**src/rtl/fc_mvm_par.sv**
```systemverilog
// Fully-connected layer y = W*x with P parallel MAC lanes, weights held on chip.
// Optional FC_RELU_EN macro clamps negative saturated results to zero.
module fc_mvm_par #(
  parameter int M = 8,
  parameter int N = 8,
  parameter int T = 16,
  parameter int P = 2
) (
  input  logic                clk,
  input  logic                reset,
  input  logic                w_valid,
  output logic                w_ready,
  input  logic signed [T-1:0] w_data,
  input  logic                input_valid,
  output logic                input_ready,
  input  logic signed [T-1:0] input_data,
  output logic                output_valid,
  input  logic                output_ready,
  output logic signed [T-1:0] output_data
);

  localparam int AW = 2 * T + $clog2(N);
  localparam int RW = (M > 1) ? $clog2(M) : 1;
  localparam int CW = (N > 1) ? $clog2(N) : 1;
  localparam int KW = $clog2(N + 1);
  localparam int LW = (P > 1) ? $clog2(P) : 1;

  generate
    if ((M % P) != 0) begin : g_bad_lanes
      $error("fc_mvm_par: M must be a multiple of P");
    end
  endgenerate

  typedef enum logic [1:0] {LOAD_W, LOAD_X, COMPUTE, DRAIN} state_t;

  state_t              state;
  logic signed [T-1:0] w_mem [M][N];
  logic signed [T-1:0] x_mem [N];
  logic [RW-1:0]       wrow;
  logic [RW-1:0]       base;
  logic [CW-1:0]       wcol;
  logic [CW-1:0]       xcnt;
  logic [KW-1:0]       cnt;
  logic [LW-1:0]       lane;
  logic signed [T-1:0]    wr [P];
  logic signed [T-1:0]    xr;
  logic signed [2*T-1:0]  prod [P];
  logic signed [AW-1:0]   acc [P];
  logic signed [AW-1:0]   acc_next [P];
  logic                w_fire;
  logic                x_fire;

  assign w_fire = (state == LOAD_W) && w_valid && w_ready;
  assign x_fire = (state == LOAD_X) && input_valid && input_ready;

  // Clamp to the signed T-bit range; ReLU only exists when enabled.
  function automatic logic signed [T-1:0] sat(input logic signed [AW-1:0] a);
    logic signed [AW-1:0] hi;
    logic signed [AW-1:0] lo;
    logic signed [T-1:0]  r;
    hi = {{(AW - T + 1){1'b0}}, {(T - 1){1'b1}}};
    lo = {{(AW - T + 1){1'b1}}, {(T - 1){1'b0}}};
    if (a > hi) r = hi[T-1:0];
    else if (a < lo) r = lo[T-1:0];
    else r = a[T-1:0];
`ifdef FC_RELU_EN
    if (r[T-1]) r = '0;
`endif
    return r;
  endfunction

  always_ff @(posedge clk) begin
    if (!reset && w_fire) w_mem[wrow][wcol] <= w_data;
    if (!reset && x_fire) x_mem[xcnt] <= input_data;
  end

  // Operand fetch for the current column; the first COMPUTE cycle only reads.
  always_ff @(posedge clk) begin
    if (reset) begin
      for (int k = 0; k < P; k++) wr[k] <= '0;
      xr <= '0;
    end else if (state == COMPUTE) begin
      for (int k = 0; k < P; k++) wr[k] <= w_mem[base + RW'(k)][cnt[CW-1:0]];
      xr <= x_mem[cnt[CW-1:0]];
    end
  end

  always_comb begin
    for (int k = 0; k < P; k++) begin
      prod[k]     = (2 * T)'(wr[k]) * (2 * T)'(xr);
      acc_next[k] = acc[k] + AW'(prod[k]);
    end
  end

  always_ff @(posedge clk) begin
    if (reset) begin
      state        <= LOAD_W;
      w_ready      <= 1'b1;
      input_ready  <= 1'b0;
      output_valid <= 1'b0;
      output_data  <= '0;
      wrow         <= '0;
      wcol         <= '0;
      xcnt         <= '0;
      cnt          <= '0;
      base         <= '0;
      lane         <= '0;
      for (int k = 0; k < P; k++) acc[k] <= '0;
    end else begin
      case (state)
        LOAD_W: begin
          if (w_fire) begin
            if (wcol == CW'(N - 1)) begin
              wcol <= '0;
              if (wrow == RW'(M - 1)) begin
                wrow        <= '0;
                state       <= LOAD_X;
                w_ready     <= 1'b0;
                input_ready <= 1'b1;
              end else begin
                wrow <= wrow + RW'(1);
              end
            end else begin
              wcol <= wcol + CW'(1);
            end
          end
        end
        LOAD_X: begin
          if (x_fire) begin
            if (xcnt == CW'(N - 1)) begin
              xcnt        <= '0;
              cnt         <= '0;
              base        <= '0;
              input_ready <= 1'b0;
              state       <= COMPUTE;
            end else begin
              xcnt <= xcnt + CW'(1);
            end
          end
        end
        COMPUTE: begin
          for (int k = 0; k < P; k++) acc[k] <= (cnt == '0) ? '0 : acc_next[k];
          if (cnt == KW'(N)) begin
            state        <= DRAIN;
            lane         <= '0;
            output_valid <= 1'b1;
            output_data  <= sat(acc_next[0]);
          end else begin
            cnt <= cnt + KW'(1);
          end
        end
        DRAIN: begin
          if (output_valid && output_ready) begin
            if (lane == LW'(P - 1)) begin
              output_valid <= 1'b0;
              cnt          <= '0;
              if (base == RW'(M - P)) begin
                state       <= LOAD_X;
                input_ready <= 1'b1;
              end else begin
                base  <= base + RW'(P);
                state <= COMPUTE;
              end
            end else begin
              lane        <= lane + LW'(1);
              output_data <= sat(acc[lane + LW'(1)]);
            end
          end
        end
        default: state <= LOAD_W;
      endcase
    end
  end

endmodule
```
**config.mk**
```make
export PLATFORM = ihp-sg13g2
export DESIGN_NAME = fc_mvm_par
export DESIGN_NICKNAME = d
export VERILOG_FILES = /design/src/rtl/fc_mvm_par.sv
export SDC_FILE = /design/constraint.sdc
export NUM_CORES = 2
export LEC_CHECK = 0
export CAP_MARGIN = 25
export CORE_MARGIN = 30
export CORE_UTILIZATION = 70
export DETAILED_ROUTE_END_ITERATION = 7
export DONT_BUFFER_PORTS = 1
export GPL_TIMING_DRIVEN = 0
export PLACE_DENSITY = 0.91
export SETUP_SLACK_MARGIN = 0.15
export SLEW_MARGIN = 0
export SYNTH_ARGS = -nofsm -noshare
export SYNTH_HDL_FRONTEND = slang
export SYNTH_SLANG_ARGS = --single-unit
```
**constraint.sdc**
```tcl
create_clock -name clk -period 12.67 [get_ports clk]
set_input_delay 0.6335 -clock clk [delete_from_list [all_inputs] [get_ports clk]]
set_output_delay 0.6335 -clock clk [all_outputs]
set_load 0.01 [all_outputs]
```
==> impl_metrics.toml <==
[clock_network]
htreeDepth = 5
cts_tree = "done"
cts_root_buf = "buf_16"
path_clk_slew_ns = 0.03
clock_path_buffers = 4
cts_sinks = 1311
worstSkewPairLatency_ns = 0.47
cts_buffers = 213

[worst_setup_path]
slowest_delay_ns = 0.45
critPathRequiredTime_ns = 12.98
critPathMaxFanout = 8
arrival_ns = 8.34
cpMostUsedCell = "buf_1"
critical_path_class = "reg -> reg"
start_kind = "flip-flop"
r2r_end = "acc[1][34]$_SDFFCE_PP0P_"
slowest_stage = "buf_1"
crit_buf_inv = 16
reg2reg_setup_slack_ns = 4.64
endpoint_kind = "flip-flop"
r2r_start = "xr[0]$_SDFFE_PP0P_"
cpLargestDelayFamily = "buffers and inverters"
reg2reg_depth = 40

[timing]
setup_ws_ns = 4.64
relSlewSlack = 0.310
drv_slew = 0
drv_fanout = 1
hold_viol = 0
fin_crit_ns = 8.03
fin_crit_sh = 0.634
holdWs_ns = 0.317
setup_viol_count_final = 0
max_clock_freq_mhz = 124
fin_skew_ns = 0.0512
rsz0062_at_grt = "no"
fin_setup_tns_ns = 0
worst-slew-pin-transition_ns = 1.73

[logic_synthesis]
synth_comb_area_leader = "multiplexers"
syn_inst = 10604
synth-seq-cells = 1311
yosysUniqueCellTypes = 41
ys.flop_type = "dfrbpq_1"
ys_seq_area_frac = 0.347
synth_compound_area_frac = 0.0917
muxShareOfSynthArea = 0.258
avgSynthCellArea_sq_um = 17.5
syn-cell-area_sq_um = 185000
synth_warnings = 1
synth_xor_area_frac = 0.0962
synth-simple-area-share = 0.131

[grt]
grt_pass1_vias = 96566
grt_max_degree = 17
gr-total-overflow = 0
use_metal4 = 0.188
grt_util_metal3 = 0.348
antenna_found_initial = 3
busiest_layer = "Metal2"
use_metal2 = 0.560
grtUsageTotal = 0.267
grt_first_pass_wirelength_um = 956000

[route]
routed_wl_um = 756000
route.detailed.drc = 0
drt-initial-drc-count = 19845
wl_per_cell_um = 58.8
antenna_left = 0
vias_per_cell = 8.79
vias = 112966
dr.pass1.iters = 8

[worst_hold_path]
min_path_cells = 2
min_from = "output_data[4]$_SDFFE_PP0P_"
hold_path_class = "reg -> reg"
min_to = "output_data[4]$_SDFFE_PP0P_"

[place]
gp_routability_congestion = 0.640
io_buffers = 0
pre_cts_ws_ns = 5.09
dp_hpwl_um = 516000
dpl_cell_area_sq_um = 200000

[run]
drv_cap = 0

[die]
tap_cells = 0
die_w_um = 574
start_util = 0.706
die_y_um = 574
rows = 135
io_pins = 56
core_area_sq_um = 262000
die_area_sq_um = 330000

[run_status]
run_status = "finished, violations left"
violations = "fanout limit"

[cells_and_area]
drive_above_1_share = 0.0477
nFillCells = 8573
design_area_sq_um = 210000
syn2layout_area_growth_pct = 13.3
nets = 12876

[pwr]
power_w = 0.0103
power_density_nw_per_um2 = 49.2
ir_drop_mv = 2.16
leakage_nw = 4990
-- flip-flops by register name, summed over array words and instances (netlist names), named ones only --
name          flops
base              3
input_ready       1
acc              70
w_ready           1
xr               16
output_valid      1
x_mem           128
w_mem          1024
wcol              3
state             2
output_data      16
xcnt              3
cnt               4
wr               32
wrow              3
lane              1
-- cell families (layout without fill, tap and decap cells) --
logic type | count (synthesis) | in the layout
xor gates and xnor gates | 1227 | 1227
DFF | 1311 | 1311
and+or+nand+nor | 2908 | 2908
muxes | 1911 | 1911
other | 1 | 1314
AOI/OAI and AO/OA | 1698 | 1698
buffers and inverters | 1548 | 2476
-- where the power goes --
part / switching (W) / total [W] / internal [W]
logic: 0.000319 / 0.000487 / 0.000166
registers: 0.0000797 / 0.00580 / 0.00572
clock network: 0.00154 / 0.00404 / 0.00250
total: 0.00194 / 0.0103 / 0.00838
-- worst register-to-register path: cells and delay by family, from the launching register on --
kind	cells	stage delay (ns)
simple gates	2	0.33
flops	1	0.20
buf+inv	16	3.71
compound gates	16	2.69
xor+xnor	6	0.95
-- metrics by stage --
step           cells   util
2_1_floorplan  11914      -
3_3_place_gp   11914  0.743
3_5_place_dp   12614  0.762
4_1_cts        12832  0.800
5_1_grt        12844  0.800
6_report       12845  0.800
-- synth_stat cells, types with 160 or more instances --
cell type  count  area, sq um
a21o_1       165         2100
a21oi_1      468         4250
a22oi_1      183         1990
and2_1       184         1670
buf_1       1013         7350
dfrbpq_1    1311        64200
inv_1        187         1020
mux2_1      1257        22800
mux4_1       654        24900
nand2_1     1112         8070
nand2b_1     160         1450
nor2_1       612         4440
o21ai_1      763         6920
xnor2_1      918        13300
xor2_1       309         4490
-- metal layers --
layer	vias to the layer above	wire length [um]
Metal4	3500	217000
Metal2	51504	259000
Metal3	16108	253000
Metal5	-	27000
Metal1	41854	-
-- layout by cell type, fill, tap and decap left out, drive strengths merged, types with 133 or more instances in the layout --
cell / count
inv: 190
mux4: 654
o21ai: 763
a22oi: 183
nand2: 1125
xnor2: 918
a21oi: 491
nand3: 152
or2: 133
dfrbpq: 1311
nand2b: 160
buf: 2274
tiehi: 1311
xor2: 309
a21o: 166
nor2: 612
and2: 184
mux2: 1257
-- how the worst max path moves through the flow --
stage	endpoint	slack [ns]	from	depth (start not counted)
after floorplan	output_data[9]$_SDFFE_PP0P_	8.23	xr[2]$_SDFFE_PP0P_	36
after global placement	output_data[4]$_SDFFE_PP0P_	7.10	xr[2]$_SDFFE_PP0P_	35
after detailed placement	acc[1][34]$_SDFFCE_PP0P_	5.09	xr[0]$_SDFFE_PP0P_	40
after CTS	acc[1][34]$_SDFFCE_PP0P_	4.88	xr[0]$_SDFFE_PP0P_	40
after global routing	acc[1][34]$_SDFFCE_PP0P_	4.23	xr[0]$_SDFFE_PP0P_	40
final	acc[1][34]$_SDFFCE_PP0P_	4.64	xr[0]$_SDFFE_PP0P_	40
-- what timing repair did --
action,CTS,global route
hold endpoints to repair,0,43
setup buffers,0,0
resized for setup,0,0
hold buffers,0,10
-- area by class of cell --
type                            count  area, sq um  area share
Antenna cell                        3         16.3   0.0000778
Buffer                           1359        13200      0.0630
Clock buffer                      217         9840      0.0469
Clock inverter                      1         5.44   0.0000259
Inverter                          189         1030     0.00492
Multi-Input combinational cell   7744       107000       0.509
Sequential cell                  1311        64200       0.306
Tie cell                         1311         9510      0.0454
Timing Repair Buffer              710         5240      0.0250
Note: power is estimated with default switching activity, not from simulation.
